==> src/rtl/switch_sample_loader.sv <==
// Switch input stage: synchronises the raw switches, debounces "ready" and packs captured samples into an operand set.
// Optional feature macro LOADER_DEBOUNCE_EN enables the ready-switch debounce counter; undefined, the synchronised level is used directly.
module switch_sample_loader #(
  parameter int DW         = 8,
  parameter int NOPS       = 4,
  parameter int DEB_CYCLES = 4
) (
  input  logic                     clk,
  input  logic                     rst,
  input  logic [DW-1:0]            sw_data,
  input  logic                     sw_ready,
  output logic [NOPS*DW-1:0]       op_flat,
  output logic                     op_valid,
  input  logic                     op_ack,
  output logic [$clog2(NOPS)-1:0]  fill_idx,
  output logic [DW-1:0]            sample_echo,
  output logic                     dropped
);

  localparam int IW = $clog2(NOPS);
  localparam logic [IW-1:0] LAST_IDX = IW'(NOPS - 1);

  if (NOPS < 2 || (NOPS & (NOPS - 1)) != 0) begin : g_bad_nops
    $error("switch_sample_loader: NOPS must be a power of two >= 2");
  end
  if (DEB_CYCLES < 1) begin : g_bad_deb
    $error("switch_sample_loader: DEB_CYCLES must be >= 1");
  end

  typedef enum logic {S_FILL, S_PRESENT} state_e;

  logic [DW-1:0] data_sync1_q, data_sync2_q;
  logic          rdy_sync1_q, rdy_sync2_q;
  logic          stable_q, stable_d;
  logic          capture;
  state_e        state_q, state_d;
  logic [DW-1:0] slot_q [NOPS];
  logic [DW-1:0] slot_d [NOPS];
  logic [IW-1:0] idx_q, idx_d;
  logic [DW-1:0] echo_q, echo_d;
  logic          dropped_q, dropped_d;

`ifdef LOADER_DEBOUNCE_EN
  localparam int CW = (DEB_CYCLES > 1) ? $clog2(DEB_CYCLES) : 1;
  localparam logic [CW-1:0] CNT_LAST = CW'(DEB_CYCLES - 1);

  logic [CW-1:0] cnt_q, cnt_d;

  // The level is accepted on the edge where the counter would reach DEB_CYCLES.
  always_comb begin
    // NOTE: every always_comb output gets a default first, so no path can infer a latch.
    stable_d = stable_q;
    cnt_d    = '0;
    if (rdy_sync2_q != stable_q) begin
      if (cnt_q == CNT_LAST) begin
        stable_d = rdy_sync2_q;
      end else begin
        cnt_d = cnt_q + 1'b1;
      end
    end
  end

  always_ff @(posedge clk) begin
    if (rst) begin
      cnt_q <= '0;
    end else begin
      cnt_q <= cnt_d;
    end
  end
`else
  assign stable_d = rdy_sync2_q;
`endif

  assign capture = stable_d & ~stable_q;

  always_comb begin
    state_d   = state_q;
    slot_d    = slot_q;
    idx_d     = idx_q;
    echo_d    = echo_q;
    dropped_d = dropped_q;
    case (state_q)
      S_FILL: begin
        if (capture) begin
          slot_d[idx_q] = data_sync2_q;
          echo_d        = data_sync2_q;
          if (idx_q == LAST_IDX) begin
            idx_d   = '0;
            state_d = S_PRESENT;
          end else begin
            idx_d = idx_q + 1'b1;
          end
        end
      end
      S_PRESENT: begin
        // A capture on the accepting edge starts the next set instead of being dropped.
        if (op_ack) begin
          state_d = S_FILL;
          if (capture) begin
            slot_d[0] = data_sync2_q;
            echo_d    = data_sync2_q;
            idx_d     = IW'(1);
          end
        end else if (capture) begin
          dropped_d = 1'b1;
        end
      end
    endcase
  end

  always_ff @(posedge clk) begin
    if (rst) begin
      // NOTE: non-blocking assignments only in sequential blocks, so every flop samples pre-edge values.
      data_sync1_q <= '0;
      data_sync2_q <= '0;
      rdy_sync1_q  <= 1'b0;
      rdy_sync2_q  <= 1'b0;
      stable_q     <= 1'b0;
      state_q      <= S_FILL;
      idx_q        <= '0;
      echo_q       <= '0;
      dropped_q    <= 1'b0;
      // NOTE: the operand buffer is small and its contents are visible on op_flat, so it is reset like any register.
      for (int k = 0; k < NOPS; k++) begin
        slot_q[k] <= '0;
      end
    end else begin
      data_sync1_q <= sw_data;
      data_sync2_q <= data_sync1_q;
      rdy_sync1_q  <= sw_ready;
      rdy_sync2_q  <= rdy_sync1_q;
      stable_q     <= stable_d;
      state_q      <= state_d;
      idx_q        <= idx_d;
      echo_q       <= echo_d;
      dropped_q    <= dropped_d;
      slot_q       <= slot_d;
    end
  end

  for (genvar k = 0; k < NOPS; k++) begin : g_flat
    assign op_flat[k*DW +: DW] = slot_q[k];
  end

  assign op_valid    = (state_q == S_PRESENT);
  assign fill_idx    = idx_q;
  assign sample_echo = echo_q;
  assign dropped     = dropped_q;

endmodule

==> config.mk <==
export PLATFORM = asap7
export DESIGN_NAME = switch_sample_loader
export DESIGN_NICKNAME = d
export VERILOG_FILES = /design/src/rtl/switch_sample_loader.sv
export SDC_FILE = /design/constraint.sdc
export NUM_CORES = 1
export LEC_CHECK = 0
export BUFFER_PORTS_ARGS = -buffer_cell BUFx2_ASAP7_75t_R
export CAP_MARGIN = 40
export CORE_MARGIN = 1
export CORE_UTILIZATION = 56
export CORNER = WC
export CTS_BUF_LIST = BUFx8_ASAP7_75t_R BUFx16f_ASAP7_75t_R
export CTS_CLUSTER_DIAMETER = 20
export DETAILED_ROUTE_END_ITERATION = 6
export GPL_TIMING_DRIVEN = 1
export PLACE_DENSITY = 0.85
export SLEW_MARGIN = 20
export SYNTH_ARGS = -nofsm -noshare
export SYNTH_HDL_FRONTEND = slang
export SYNTH_SLANG_ARGS = --single-unit
==> constraint.sdc <==
# times in ps, capacitances in fF
create_clock -name clk -period 440 [get_ports clk]
set_input_delay 22 -clock clk [delete_from_list [all_inputs] [get_ports clk]]
set_output_delay 22 -clock clk [all_outputs]
set_load 1 [all_outputs]
==> asap7_excerpts/config.mk <==
# From asap7/config.mk (excerpt)
# The design's config.mk overrides what is set with ?=.
export DONT_USE_CELLS          = *x1p*_ASAP7* *xp*_ASAP7*
export DONT_USE_CELLS          += SDF* ICG*
export IO_PLACER_H             ?= M4
export IO_PLACER_V             ?= M5
export PLACE_DENSITY ?= 0.60
export MIN_ROUTING_LAYER       ?= M2
export MIN_CLK_ROUTING_LAYER   ?= M4
export MAX_ROUTING_LAYER       ?= M7
==> asap7_excerpts/tech.lef <==
# From asap7/lef/asap7_tech_1x_201209.lef (excerpt)
LAYER M1
  TYPE ROUTING ;
  DIRECTION VERTICAL ;
  PITCH 0.036 ;
  WIDTH 0.018 ;
END M1
LAYER M2
  TYPE ROUTING ;
  DIRECTION HORIZONTAL ;
  WIDTH 0.018 ;
  PITCH 0.045 0.036 ;
END M2
LAYER M3
  TYPE ROUTING ;
  DIRECTION VERTICAL ;
  PITCH 0.036 ;
  WIDTH 0.018 ;
END M3
LAYER M4
  TYPE ROUTING ;
  DIRECTION HORIZONTAL ;
  PITCH 0.048 ;
  WIDTH 0.024 ;
END M4
LAYER M5
  TYPE ROUTING ;
  DIRECTION VERTICAL ;
  PITCH 0.048 ;
  WIDTH 0.024 ;
END M5
LAYER M6
  TYPE ROUTING ;
  DIRECTION HORIZONTAL ;
  PITCH 0.064 ;
  WIDTH 0.032 ;
END M6
LAYER M7
  TYPE ROUTING ;
  DIRECTION VERTICAL ;
  PITCH 0.064 ;
  WIDTH 0.032 ;
  TYPE ROUTING ;
  DIRECTION VERTICAL ;
END M7
# From asap7/lef/asap7sc7p5t_28_R_1x_220121a.lef (excerpt)
SITE asap7sc7p5t
  CLASS CORE ;
  SIZE 0.054 BY 0.270 ;
END asap7sc7p5t
==> asap7_excerpts/setRC.tcl <==
# From asap7/setRC.tcl (excerpt)
# Resistance in kohm and capacitance in fF, per um of wire. Final timing uses extracted values instead.
set_layer_rc -layer M2 -resistance 4.62311E-02 -capacitance 1.84542E-01
set_layer_rc -layer M3 -resistance 3.63251E-02 -capacitance 1.53955E-01
set_layer_rc -layer M4 -resistance 2.03083E-02 -capacitance 1.89434E-01
set_layer_rc -layer M5 -resistance 1.93005E-02 -capacitance 1.71593E-01
set_layer_rc -layer M6 -resistance 1.18619E-02 -capacitance 1.76146E-01
set_layer_rc -layer M7 -resistance 1.25311E-02 -capacitance 1.47030E-01
set_wire_rc -signal -resistance 3.23151E-02 -capacitance 1.73323E-01
set_wire_rc -clock -resistance 5.13971E-02 -capacitance 1.44549E-01
==> asap7_excerpts/cells.lib <==
/* Parts of the Liberty data used for synthesis and timing (excerpt, values as in the source). It
   holds, for a selection of cell families, the type with the most total area after synthesis of run
   1. It also covers part of the worst setup path after synthesis of run 1. Some of that path's arcs
   have their delay table, with only the index points near the path's slews and loads. Where several
   tables fit an arc's edges, the slowest sets its delay; tables that set no delay on this path are
   left out. Further tables are examples, with their first few index points only. Units and nominal
   conditions, the same in each file, are given once. Other cells, attributes and tables are
   omitted. */
/* asap7/lib/NLDM/asap7sc7p5t_INVBUF_RVT_SS_nldm_220122.lib.gz */
library (asap7sc7p5t_INVBUF_RVT_SS_nldm_211120) {
  delay_model : table_lookup;
  capacitive_load_unit (1,ff);
  leakage_power_unit : "1pW";
  time_unit : "1ps";
  voltage_unit : "1V";
  input_threshold_pct_fall : 50;
  input_threshold_pct_rise : 50;
  nom_temperature : 100;
  nom_voltage : 0.63;
  output_threshold_pct_fall : 50;
  output_threshold_pct_rise : 50;
  slew_lower_threshold_pct_fall : 10;
  slew_lower_threshold_pct_rise : 10;
  slew_upper_threshold_pct_fall : 90;
  slew_upper_threshold_pct_rise : 90;
  operating_conditions (PVT_0P63V_100C) {
    process : 1;
    temperature : 100;
    voltage : 0.63;
  }
  lu_table_template (delay_template_7x7_x1) {
    variable_1 : input_net_transition;
    variable_2 : total_output_net_capacitance;
  }
  cell (BUFx12f_ASAP7_75t_R) {
    area : 0.26244;
    pin (Y) {
      direction : output;
      function : "A";
      timing () {
        related_pin : "A";
        timing_sense : positive_unate;
        timing_type : combinational;
        cell_fall (delay_template_7x7_x1) {
          index_1 ("20, 40");
          index_2 ("5.76, 11.52");
          values ( \
            "29.0593, 32.5401", \
            "35.9052, 39.4659" \
          );
        }
      }
    }
    pin (A) {
      direction : input;
      capacitance : 2.17579;
      rise_capacitance : 2.17579;
      fall_capacitance : 2.17482;
    }
  }
  cell (BUFx6f_ASAP7_75t_R) {
    area : 0.1458;
    leakage_power () {
      value : 5657.71;
    }
    pin (Y) {
      direction : output;
      function : "A";
    }
    pin (A) {
      direction : input;
      capacitance : 1.11924;
      rise_capacitance : 1.11924;
      fall_capacitance : 1.11802;
    }
  }
  cell (INVx1_ASAP7_75t_R) {
    area : 0.04374;
    leakage_power () {
      value : 707.158;
    }
    pin (Y) {
      direction : output;
      function : "!A";
      timing () {
        related_pin : "A";
        timing_sense : negative_unate;
        timing_type : combinational;
        cell_fall (delay_template_7x7_x1) {
          index_1 ("40, 80");
          index_2 ("0.72, 1.44");
          values ( \
            "17.9629, 23.5335", \
            "24.2246, 32.2549" \
          );
        }
      }
    }
    pin (A) {
      direction : input;
      capacitance : 0.578766;
      rise_capacitance : 0.578766;
      fall_capacitance : 0.578112;
    }
  }
}
/* asap7/lib/NLDM/asap7sc7p5t_OA_RVT_SS_nldm_211120.lib.gz */
library (asap7sc7p5t_OA_RVT_SS_nldm_211120) {
  lu_table_template (delay_template_7x7_x1) {
    variable_1 : input_net_transition;
    variable_2 : total_output_net_capacitance;
  }
  power_lut_template (power_template_7x7_x1) {
    variable_1 : input_transition_time;
    variable_2 : total_output_net_capacitance;
  }
  cell (OA211x2_ASAP7_75t_R) {
    area : 0.11664;
    leakage_power () {
      value : 2244.72;
    }
    pin (Y) {
      direction : output;
      function : "(A1 * B * C) + (A2 * B * C)";
      timing () {
        related_pin : "B";
        timing_sense : positive_unate;
        timing_type : combinational;
        when : "(A1 * !A2 * C)";
        cell_rise (delay_template_7x7_x1) {
          index_1 ("20, 40");
          index_2 ("1.44, 2.88, 5.76");
          values ( \
            "42.9015, 49.4173, 60.3467", \
            "48.0849, 54.5806, 65.5004" \
          );
        }
      }
      internal_power () {
        related_pin : "C";
        when : "(!A1 * A2 * B)";
        rise_power (power_template_7x7_x1) {
          index_1 ("5, 10, 20");
          index_2 ("1.44, 2.88");
          values ( \
            "0.144204, 0.147983", \
            "0.143526, 0.147316", \
            "0.142332, 0.146423" \
          );
        }
      }
    }
    pin (A1) {
      direction : input;
      capacitance : 0.452518;
      rise_capacitance : 0.450054;
      fall_capacitance : 0.452518;
    }
    pin (A2) {
      direction : input;
      capacitance : 0.481403;
      rise_capacitance : 0.481403;
      fall_capacitance : 0.480953;
    }
    pin (B) {
      direction : input;
      capacitance : 0.364942;
      rise_capacitance : 0.364942;
      fall_capacitance : 0.359935;
    }
    pin (C) {
      direction : input;
      capacitance : 0.375156;
      rise_capacitance : 0.375156;
      fall_capacitance : 0.368269;
    }
  }
}
/* asap7/lib/NLDM/asap7sc7p5t_SEQ_RVT_SS_nldm_220123.lib */
library (asap7sc7p5t_SEQ_RVT_SS_nldm_220123) {
  lu_table_template (delay_template_7x7) {
    variable_1 : input_net_transition;
    variable_2 : total_output_net_capacitance;
  }
  power_lut_template (passive_power_template_7x1) {
    variable_1 : input_transition_time;
  }
  cell (DFFHQNx1_ASAP7_75t_R) {
    area : 0.2916;
    leakage_power () {
      value : 3148.24;
    }
    pin (QN) {
      direction : output;
      function : "IQN";
      timing () {
        related_pin : "CLK";
        timing_sense : non_unate;
        timing_type : rising_edge;
        cell_rise (delay_template_7x7) {
          index_1 ("5, 10");
          index_2 ("2.88, 5.76");
          values ( \
            "89.0468, 110.158", \
            "90.8545, 111.962" \
          );
        }
      }
    }
    pin (CLK) {
      direction : input;
      capacitance : 0.446638;
      rise_capacitance : 0.446567;
      fall_capacitance : 0.446638;
      internal_power () {
        when : "(!D * !QN)";
        fall_power (passive_power_template_7x1) {
          index_1 ("5, 10, 20");
          values ( \
            "0.451302, 0.449199, 0.445102" \
          );
        }
      }
    }
    pin (D) {
      direction : input;
      capacitance : 0.524726;
      rise_capacitance : 0.524726;
      fall_capacitance : 0.518657;
    }
    ff (IQN,IQNN) {
      clocked_on : "CLK";
      next_state : "!D";
    }
  }
}
/* asap7/lib/NLDM/asap7sc7p5t_SIMPLE_RVT_SS_nldm_211120.lib.gz */
library (asap7sc7p5t_SIMPLE_RVT_SS_nldm_211120) {
  lu_table_template (delay_template_7x7_x1) {
    variable_1 : input_net_transition;
    variable_2 : total_output_net_capacitance;
  }
  cell (NAND2x1_ASAP7_75t_R) {
    area : 0.08748;
    leakage_power () {
      value : 1019.9;
    }
    pin (Y) {
      direction : output;
      function : "(!A) + (!B)";
      timing () {
        related_pin : "B";
        timing_sense : negative_unate;
        timing_type : combinational;
        cell_rise (delay_template_7x7_x1) {
          index_1 ("5, 10, 20");
          index_2 ("0.72, 1.44");
          values ( \
            "12.3744, 17.2705", \
            "13.9611, 18.9133", \
            "17.548, 22.3197" \
          );
        }
      }
    }
    pin (A) {
      direction : input;
      capacitance : 0.924899;
      rise_capacitance : 0.924899;
      fall_capacitance : 0.89242;
    }
    pin (B) {
      direction : input;
      capacitance : 0.924444;
      rise_capacitance : 0.924352;
      fall_capacitance : 0.924444;
    }
  }
  cell (OR4x1_ASAP7_75t_R) {
    area : 0.10206;
    pin (Y) {
      direction : output;
      function : "(A) + (B) + (C) + (D)";
      timing () {
        related_pin : "B";
        timing_sense : positive_unate;
        timing_type : combinational;
        cell_fall (delay_template_7x7_x1) {
          index_1 ("20, 40");
          index_2 ("0.72, 1.44");
          values ( \
            "56.2461, 62.5703", \
            "60.2463, 66.5584" \
          );
        }
      }
    }
    pin (A) {
      direction : input;
      capacitance : 0.553988;
      rise_capacitance : 0.553988;
      fall_capacitance : 0.55117;
    }
    pin (B) {
      direction : input;
      capacitance : 0.50988;
      rise_capacitance : 0.503481;
      fall_capacitance : 0.50988;
    }
    pin (C) {
      direction : input;
      capacitance : 0.505853;
      rise_capacitance : 0.497947;
      fall_capacitance : 0.505853;
    }
    pin (D) {
      direction : input;
      capacitance : 0.524946;
      rise_capacitance : 0.515291;
      fall_capacitance : 0.524946;
    }
  }
}
# Cells and area after synthesis of run 1, for the excerpt's cell types

Cells by type:

| cell type        | count | area (um^2) |
|---|---|---|
| DFFHQNx1         | 63    | 18.371 |
| OA211x2          | 32    | 3.732 |
| NAND2x1          | 33    | 2.887 |
| INVx1            | 51    | 2.231 |
| BUFx6f           | 13    | 1.895 |
| BUFx12f          | 1     | 0.262 |
| OR4x1            | 1     | 0.102 |
| other types (18) | 88    | 8.850 |
| total            | 282   | 38.331 |

# Worst setup path after synthesis of run 1, arc by arc

OpenSTA, ideal clock, no wires.

Kind: reg2reg
Clock arrival at the launching flip-flop: 0.0 ps

Arc by arc:

| cell type | pins    | edges      | slew at the input (ps) | load capacitance (fF) | arc delay (ps) |
|---|---|---|---|---|---|
| DFFHQNx1  | CLK->QN | rise->rise | 0.0                    | 4.39                  | 98.3 |
| INVx1     | A->Y    | rise->fall | 78.9                   | 1.06                  | 27.8 |
| OR4x1     | B->Y    | fall->fall | 29.4                   | 1.12                  | 61.6 |
| BUFx6f    | A->Y    | fall->fall | 27.8                   | 7.72                  | 36.8 |
| BUFx12f   | A->Y    | fall->fall | 20.4                   | 5.70                  | 29.2 |
| NAND2x1   | B->Y    | fall->rise | 12.8                   | 0.36                  | 12.5 |
| OA211x2   | B->Y    | rise->rise | 23.3                   | 1.12                  | 42.3 |
| BUFx6f    | A->Y    | rise->rise | 20.4                   | 0.52                  | 23.1 |

Arrival time: 331.7 ps
Data required time: 413.2 ps
Path slack: 81.5 ps

==> results of run 1 <==
==> worst max-delay path: cells and delay by family, from the launching register on <==
family / cells / cell delay, ps
AND/OR/NAND/NOR: 3 / 196
flip-flops: 1 / 125
AO/OA/AOI/OAI: 1 / 46
==> per-stage QoR <==
| step | hold WS (ps) | worst slack, ps | util [%] | cell area (sq um) |
|---|---|---|---|---|
| 2_1_floorplan | 31.6 | 81.5 | - | 38.3 |
| 3_3_place_gp | 57.2 | 59.6 | 59.6 | 39.7 |
| 3_5_place_dp | 57.4 | 49.8 | 59.6 | 39.7 |
| 4_1_cts | 0.897 | 50.9 | 64.3 | 42.7 |
| 5_1_grt | 0.661 | 30.6 | 64.7 | 43.0 |
| 6_report | 2.64 | 49.6 | 64.7 | 43.0 |
==> how the worst max path moves through the flow <==
| stage | from | to | slack (ps) |
|---|---|---|---|
| 2_1_floorplan | stable_q | op_flat[19] | 81 |
| 5_1_grt | op_valid | op_flat[23] | 31 |
| 3_3_place_gp | op_valid | op_flat[23] | 60 |
| 3_5_place_dp | op_valid | op_flat[23] | 50 |
| 6_report | op_valid | op_flat[23] | 50 |
| 4_1_cts | op_valid | op_flat[23] | 51 |
==> cell usage after synthesis, drive strengths merged, types with 3 or more instances <==
cell	n	share of area, %
OR2	3	0.68
BUF	45	12
NOR2	13	3.1
OA21	10	2.7
AND2	9	2.1
DFFHQN	63	48
AOI21	3	0.91
NAND2	33	7.5
OA211	32	9.7
INV	55	6.6
AOI211	8	3.7
==> cell type report <==
type	count	area [sq um]
clock buffers	11	2.07
clock inverters	5	0.335
fillers	339	23.5
inverters	55	2.52
multi-input cells	119	12.8
flip-flops and latches	63	18.4
well taps	60	1.75
repair buffers	71	5.18
==> power by group <==
part / switching (mW) / leakage (nW) / internal (mW)
Combinational: 0.00851 / 364 / 0.00937
Clock: 0.0506 / 44.7 / 0.0751
Sequential: 0.00322 / 165 / 0.138
Total: 0.0623 / 574 / 0.223
==> sequential cells by signal, summed over array words and instances, names as in the netlist <==
register      count
stable_q          1
op_valid          1
data_sync1_q      8
dropped           1
sample_echo       8
fill_idx          2
rdy_sync1_q       1
data_sync2_q      8
rdy_sync2_q       1
op_flat          32
==> per-layer routing <==
layer,GRT usage (%),vias to the layer above,part of all wire [%]
M5,3.54,0,4.1
M2,14.7,1134,40
M1,-,930,-
M3,13.7,103,47
M7,0,-,0
M4,3.18,33,7.8
M6,0,0,0
==> timing repair <==
action	in CTS	in global routing
hold buffers	9	4
endpoints found under the setup margin	0	0
hold endpoints to repair	9	4
==> cell families (layout without fill, tap and decap cells) <==
logic type,count (synthesis),in the layout,synth area share [%]
DFF,63,63,47.9
AOI/OAI and AO/OA,54,54,17.2
buffers and inverters,100,142,18.7
and+or+nand+nor,65,65,16.2
==> impl_metrics.json, run 1 <==
{
  "status": "finished, final reports clean",
  "synth.avg_cell_area_sq_um": 0.136,
  "layout_common_cells": "71 x BUFx2, 63 x DFFHQNx1, 51 x INVx1",
  "slowest_delay_ps": 129,
  "r2r-end": "op_flat[23]",
  "cts_buffer_depth": 2,
  "syn-cell-area_sq_um": 38.3,
  "path_common_cell": "NAND2x1",
  "tightestPinTransition_ps": 196,
  "grt-ovfl-total": 0,
  "worst_setup_path_start_kind": "register",
  "grt_pass1_vias": 2070,
  "ff2ff_path_depth": 4,
  "via_per_inst": 5.73,
  "ant_nets": 0,
  "die-width_microns": 10.3,
  "final_common_cell": "BUFx2",
  "layout.nets": 331,
  "cts_tree": "built",
  "hold_depth": 3,
  "grt_setup_unrepaired": "no",
  "cap_violations": 0,
  "total_power_uw": 286,
  "hpwlAfterDp_microns": 413,
  "grt_max_degree": 43,
  "hold_violations": 0,
  "io_pins": 56,
  "postCtsSetupBuffers": 0,
  "clock-sinks": 63,
  "reg2reg_from": "op_valid",
  "wl_per_cell_microns": 1.53,
  "grt_usage_pct": 7.13,
  "wl_microns": 587,
  "hold_class": "in -> reg",
  "grt_pass1_wl_microns": 944,
  "drc": 0,
  "cts.repair.resized": 0,
  "yosysWarnings": 1,
  "setup_tns_ps": 0,
  "async_reset_ff_share_pct": 0,
  "syn_nets": 294,
  "drv_slew": 0,
  "synthCells": 282,
  "crit_path_cell_trace": "NAND2x1 -> OR4x1 -> NAND2x1 -> OA211x2",
  "initial_core_util_pct": 57.7,
  "cts-root-buf": "BUFx8",
  "clock.fmax_mhz": 2560,
  "m4_length_microns": 46,
  "p_leak_nw": 574,
  "ys_types": 25,
  "cts_made_buffers": 9,
  "drive_gt1_share_pct": 46.0,
  "path_class": "reg -> reg",
  "syn_to_final_growth_pct": 12.2,
  "wl_m2_microns": 237,
  "htreeDepth": 3,
  "setup_violations": 0,
  "die_y_microns": 10.3,
  "clk_latency_ps": 74,
  "slew_headroom_pct": 38.7,
  "core_sq_um": 66.5,
  "powerDensity_nw_per_um2": 6640,
  "io_buffers": 55,
  "cp-end-kind": "register",
  "seq_area_frac_synth_pct": 47.9,
  "dp.cells": 355,
  "dieArea_sq_um": 106,
  "diodes": 0,
  "drt_pre_antenna_iters": 3,
  "critPathMaxFanout": 16,
  "routabilityCongestion": 0.505,
  "ir_worst_vdd_mv": 1.77,
  "cp_slowest_cell": "OR4x1",
  "layout_min_cycle_time_ps": 390,
  "rrSetupSlack_ps": 50,
  "vias": 2200,
  "wl_m3_microns": 278,
  "synth_ff_type": "DFFHQNx1",
  "clock_skew_ps": 3.67,
  "drt_iter0_markers": 60,
  "hold_start": "sw_data[7]",
  "clkTransAtPathRegs_ps": 22,
  "ys_ff_latch": 63,
  "worstPathArrival_ps": 444,
  "rows": 30,
  "min_to": "data_sync1_q[7]",
  "critical_path_required_ps": 494,
  "fin_crit_sh_pct": 88.7,
  "fin_cells": 384
}
(Power assumes the default switching activity.)
==> run 2, diff against run 1 <==
--- a/config.mk
+++ b/config.mk
@@ -10,7 +10,6 @@
 export CORE_MARGIN = 1
 export CORE_UTILIZATION = 56
 export CORNER = WC
-export CTS_BUF_LIST = BUFx8_ASAP7_75t_R BUFx16f_ASAP7_75t_R
 export CTS_CLUSTER_DIAMETER = 20
 export DETAILED_ROUTE_END_ITERATION = 6
 export GPL_TIMING_DRIVEN = 1
==> impl_metrics.json, run 2 (synthesized netlist as in run 1, its figures left out) <==
{
  "clk_latency_ps": 93,
  "grt_setup_unrepaired": "no",
  "grt_pass1_vias": 2152,
  "startpoint": "op_valid",
  "tightestPinTransition_ps": 199,
  "layout_min_cycle_time_ps": 403,
  "grt_usage_pct": 7.22,
  "path_common_cell": "NAND2x1",
  "cts-root-buf": "BUFx2",
  "path_class": "reg -> reg",
  "drc": 0,
  "drt_pre_antenna_iters": 4,
  "top_layer_used": "M5",
  "drt_iter0_markers": 55,
  "setup_violations": 0,
  "initial_core_util_pct": 57.7,
  "diodes": 0,
  "die-width_microns": 10.3,
  "critPathTopFamily": "simple AND/OR/NAND/NOR gates",
  "fin_crit_sh_pct": 91.6,
  "slowest_delay_ps": 134,
  "worstPathArrival_ps": 474,
  "hold_class": "in -> reg",
  "cap_violations": 0,
  "cts_buffer_depth": 2,
  "vias": 2241,
  "largest_register_ffs": 32,
  "layout.nets": 347,
  "cts_tree": "built",
  "p_leak_nw": 578,
  "io_buffers": 55,
  "core_sq_um": 66.5,
  "io_pins": 56,
  "hold_violations": 0,
  "hpwlAfterDp_microns": 413,
  "cts_made_buffers": 9,
  "path_buf_inv": 0,
  "wl_m3_microns": 284,
  "ir_worst_vdd_mv": 1.61,
  "dieArea_sq_um": 106,
  "finalWorstSetupSlack_ps": 37.0,
  "clock.fmax_mhz": 2480,
  "cp-end-kind": "register",
  "hold_slack_ps": 17.9,
  "wl_per_cell_microns": 1.49,
  "status": "finished, final reports clean",
  "setup_tns_ps": 0,
  "rows": 30,
  "clkTransAtPathRegs_ps": 51,
  "worst_setup_path_start_kind": "register",
  "wl_m2_microns": 242,
  "critical_path_required_ps": 511,
  "wl_microns": 596,
  "m4_length_microns": 45,
  "clock-sinks": 63,
  "preCtsSetupSlack_ps": 49.8,
  "layout_common_cells": "96 x BUFx2, 63 x DFFHQNx1, 51 x INVx1",
  "htreeDepth": 3,
  "clock_skew_ps": 8.54,
  "reg2reg_from": "op_valid",
  "drv_slew": 0,
  "via_per_inst": 5.60,
  "postCtsSetupBuffers": 0,
  "total_power_uw": 263,
  "drive_gt1_share_pct": 48.5,
  "hold_start": "op_ack",
  "cp_slowest_cell": "DFFHQNx1",
  "die_y_microns": 10.3,
  "final_common_cell": "BUFx2",
  "grt-ovfl-total": 0,
  "syn_to_final_growth_pct": 13.8,
  "slew_headroom_pct": 37.7,
  "critPathMaxFanout": 16,
  "ant_nets": 0,
  "crit_path_cell_trace": "NAND2x1 -> OR4x1 -> NAND2x1 -> OA211x2",
  "grt_max_degree": 43,
  "powerDensity_nw_per_um2": 6020,
  "grt_pass1_wl_microns": 971,
  "routabilityCongestion": 0.505
}
## run 2: tightest hold or removal path, cell delays in order
cell,delay [ps]
BUFx2,19
BUFx2,27
OR2x2,29
OR3x1,26
AOI21x1,13
## run 2: what timing repair did
action                    CTS  global route
hold buffers               23             6
resized for setup           0             0
hold endpoints to repair   11             6
## run 2: path summary, 6_finish.rpt
check | end | depth (start not counted) | slack (ps)
setup / recovery | op_flat[23] | 4 | 37
hold reg to reg | data_sync2_q[3] | 1 | 65
hold / removal | dropped | 5 | 18
setup reg to reg | op_flat[23] | 4 | 37
## run 2: area by class of cell
type	instances	area [sq um]
Multi-Input combinational cell	119	12.8
Tap cell	60	1.75
Clock inverter	3	0.219
Sequential cell	63	18.4
Inverter	55	2.52
Clock buffer	13	1.62
Timing Repair Buffer	87	6.34
Fill cell	332	22.9
## run 2: metal layers
| layer | global-route usage, % | vias to the layer above |
|---|---|---|
| M2 | 14.9 | 1138 |
| M7 | 0 | - |
| M5 | 3.08 | 0 |
| M4 | 3.22 | 35 |
| M6 | 0 | 0 |
| M1 | - | 962 |
| M3 | 14.2 | 106 |
## run 2: per-stage QoR
stage	utilization (%)	cell area, sq um	std cells
detailed placement	59.6	39.7	355
global placement	59.6	39.7	355
global route	65.6	43.6	400
floorplan	-	38.3	282
finish	65.6	43.6	400
CTS	64.9	43.2	394
## run 2: report_power, final
group	switching, mW	total [mW]	internal [mW]
clock	0.0481	0.102	0.0542
combinational	0.00897	0.0201	0.0108
sequential	0.00322	0.140	0.137
total	0.0603	0.263	0.202
==> run 3, diff against run 2 <==
--- a/config.mk
+++ b/config.mk
@@ -14,7 +14,6 @@
 export DETAILED_ROUTE_END_ITERATION = 6
 export GPL_TIMING_DRIVEN = 1
 export PLACE_DENSITY = 0.85
-export SLEW_MARGIN = 20
 export SYNTH_ARGS = -nofsm -noshare
 export SYNTH_HDL_FRONTEND = slang
 export SYNTH_SLANG_ARGS = --single-unit
==> constraint.sdc (replaced) <==
# times in ps, capacitances in fF
create_clock -name clk -period 410 [get_ports clk]
set_input_delay 20.5 -clock clk [delete_from_list [all_inputs] [get_ports clk]]
set_output_delay 20.5 -clock clk [all_outputs]
set_load 1 [all_outputs]
==> impl_metrics.json, run 3 (synthesized netlist as in run 1, its figures left out) <==
{
  "path_common_cell": "NAND2x1",
  "rows": 30,
  "clock.fmax_mhz": 2600,
  "vias": 2273,
  "wl_microns": 616,
  "initial_core_util_pct": 57.7,
  "hold_class": "in -> reg",
  "status": "finished, final reports clean",
  "htreeDepth": 3,
  "clock-sinks": 63,
  "cts_made_buffers": 9,
  "ff2ff_path_depth": 5,
  "grt_pass1_vias": 2207,
  "worstPathArrival_ps": 452,
  "cp_slowest_cell": "DFFHQNx1",
  "slowest_delay_ps": 133,
  "powerDensity_nw_per_um2": 6140,
  "drt_iter0_markers": 67,
  "hold_slack_ps": 16.1,
  "largest_register_ffs": 32,
  "endpoint": "op_flat[21]",
  "wl_per_cell_microns": 1.54,
  "final_common_cell": "BUFx2",
  "cp-end-kind": "register",
  "wl_m2_microns": 242,
  "switching_power_uw": 61.6,
  "layout_min_cycle_time_ps": 384,
  "internal_power_uw": 205,
  "cap_violations": 0,
  "drt_pre_antenna_iters": 4,
  "routabilityCongestion": 0.499,
  "hpwlAfterDp_microns": 428,
  "cp.depth": 5,
  "clk_latency_ps": 91,
  "swShare_pct": 23.1,
  "power_frac_seq_pct": 56.5,
  "path_class": "reg -> reg",
  "ir_worst_vdd_mv": 2.05,
  "drc": 0,
  "wl_m3_microns": 303,
  "m4_length_microns": 45,
  "critPathMaxFanout": 16,
  "io_pins": 56,
  "p_comb_share_pct": 8.1,
  "p_clk_share_pct": 35.4,
  "setup_violations": 0,
  "diodes": 0,
  "grt_usage_pct": 7.43,
  "path_buf_inv": 1,
  "grt_setup_unrepaired": "no",
  "drive_gt1_share_pct": 48.7,
  "postCtsSetupBuffers": 0,
  "clock_skew_ps": 7.92,
  "core_sq_um": 66.5,
  "reg2reg_from": "op_valid",
  "critPathTopFamily": "flip-flops",
  "grt_pass1_wl_microns": 988,
  "total_power_uw": 267,
  "io_buffers": 55,
  "rrSetupSlack_ps": 26,
  "die-width_microns": 10.3,
  "die_y_microns": 10.3,
  "hold_depth": 5,
  "via_per_inst": 5.67,
  "cts_buffer_depth": 2,
  "critical_path_required_ps": 478,
  "setup_tns_ps": 0,
  "slew_headroom_pct": 43.8,
  "p_leak_nw": 572,
  "layout.nets": 348,
  "fin_crit_sh_pct": 93.6,
  "grt_max_degree": 43,
  "worst_setup_path_start_kind": "register",
  "dieArea_sq_um": 106,
  "hold_buffers": 20,
  "syn_to_final_growth_pct": 13.3,
  "r2r-end": "op_flat[21]",
  "startpoint": "op_valid",
  "clkTransAtPathRegs_ps": 48,
  "cts-root-buf": "BUFx2",
  "cts_tree": "built",
  "layout_common_cells": "97 x BUFx2, 63 x DFFHQNx1, 51 x INVx1",
  "crit_path_cell_trace": "NAND2x1 -> OR4x1 -> BUFx2 -> NAND2x1 -> OA211x2",
  "hold_violations": 0,
  "ant_nets": 0,
  "tightestPinTransition_ps": 180,
  "cts.repair.resized": 0,
  "grt-ovfl-total": 0,
  "drv_slew": 0
}
[run 3: cell types whose count changed in the layout (fill, tap and decap cells not counted)]
cell and change:
BUFx2 +1, BUFx24 -1, BUFx3 +1, BUFx4f +2, INVx3 -2
[run 3: worst min-delay path by stage]
stage / startpoint / slack, ps / end
6_report: op_ack / 16 / dropped
5_1_grt: op_ack / 12 / dropped
4_1_cts: sw_data[0] / 1 / data_sync1_q[0]
3_5_place_dp: sw_data[7] / 56 / data_sync1_q[7]
3_3_place_gp: sw_data[6] / 56 / data_sync1_q[6]
2_1_floorplan: sw_data[0] / 30 / data_sync1_q[0]
[run 3: cell type report]
| cell class | instances | area (sq um) |
|---|---|---|
| timing repair buffer | 88 | 6.43 |
| fill | 358 | 23.1 |
| multi-input combinational | 119 | 12.8 |
| inverter | 55 | 2.52 |
| clock inverter | 1 | 0.0729 |
| sequential | 63 | 18.4 |
| clock buffer | 15 | 1.49 |
| tap | 60 | 1.75 |
[run 3: power by group through the flow]
stage	registers, mW	logic [mW]	clock network (mW)
floorplan	0.156	0.0153	0
global placement	0.157	0.0178	0
detailed placement	0.157	0.0181	0
CTS	0.151	0.0206	0.0953
global route	0.151	0.0229	0.100
finish	0.151	0.0217	0.0945
[run 3: worst min-delay path, delay by kind of cell]
| kind | cells | cell delay [ps] |
|---|---|---|
| AO/OA/AOI/OAI | 1 | 14 |
| buffers and inverters | 2 | 46 |
| AND/OR/NAND/NOR | 2 | 54 |
[run 3: layer usage]
metal	share of wire, %	vias up	global-route usage (%)
M3	49	102	14.7
M2	39	1172	15.2
M6	0	0	0
M5	4.1	0	2.84
M1	-	964	-
M4	7.3	35	3.63
M7	0	-	0
[run 3: stage by stage]
step | instances | worst slack [ps] | cell area [sq um] | util, %
5_1_grt | 401 | 11.5 | 43.4 | 65.3
2_1_floorplan | 282 | 51.5 | 38.3 | -
6_report | 401 | 26.0 | 43.4 | 65.3
3_5_place_dp | 356 | 36.4 | 39.7 | 59.8
3_3_place_gp | 356 | 45.7 | 39.7 | 59.8
4_1_cts | 392 | 27.2 | 42.8 | 64.3
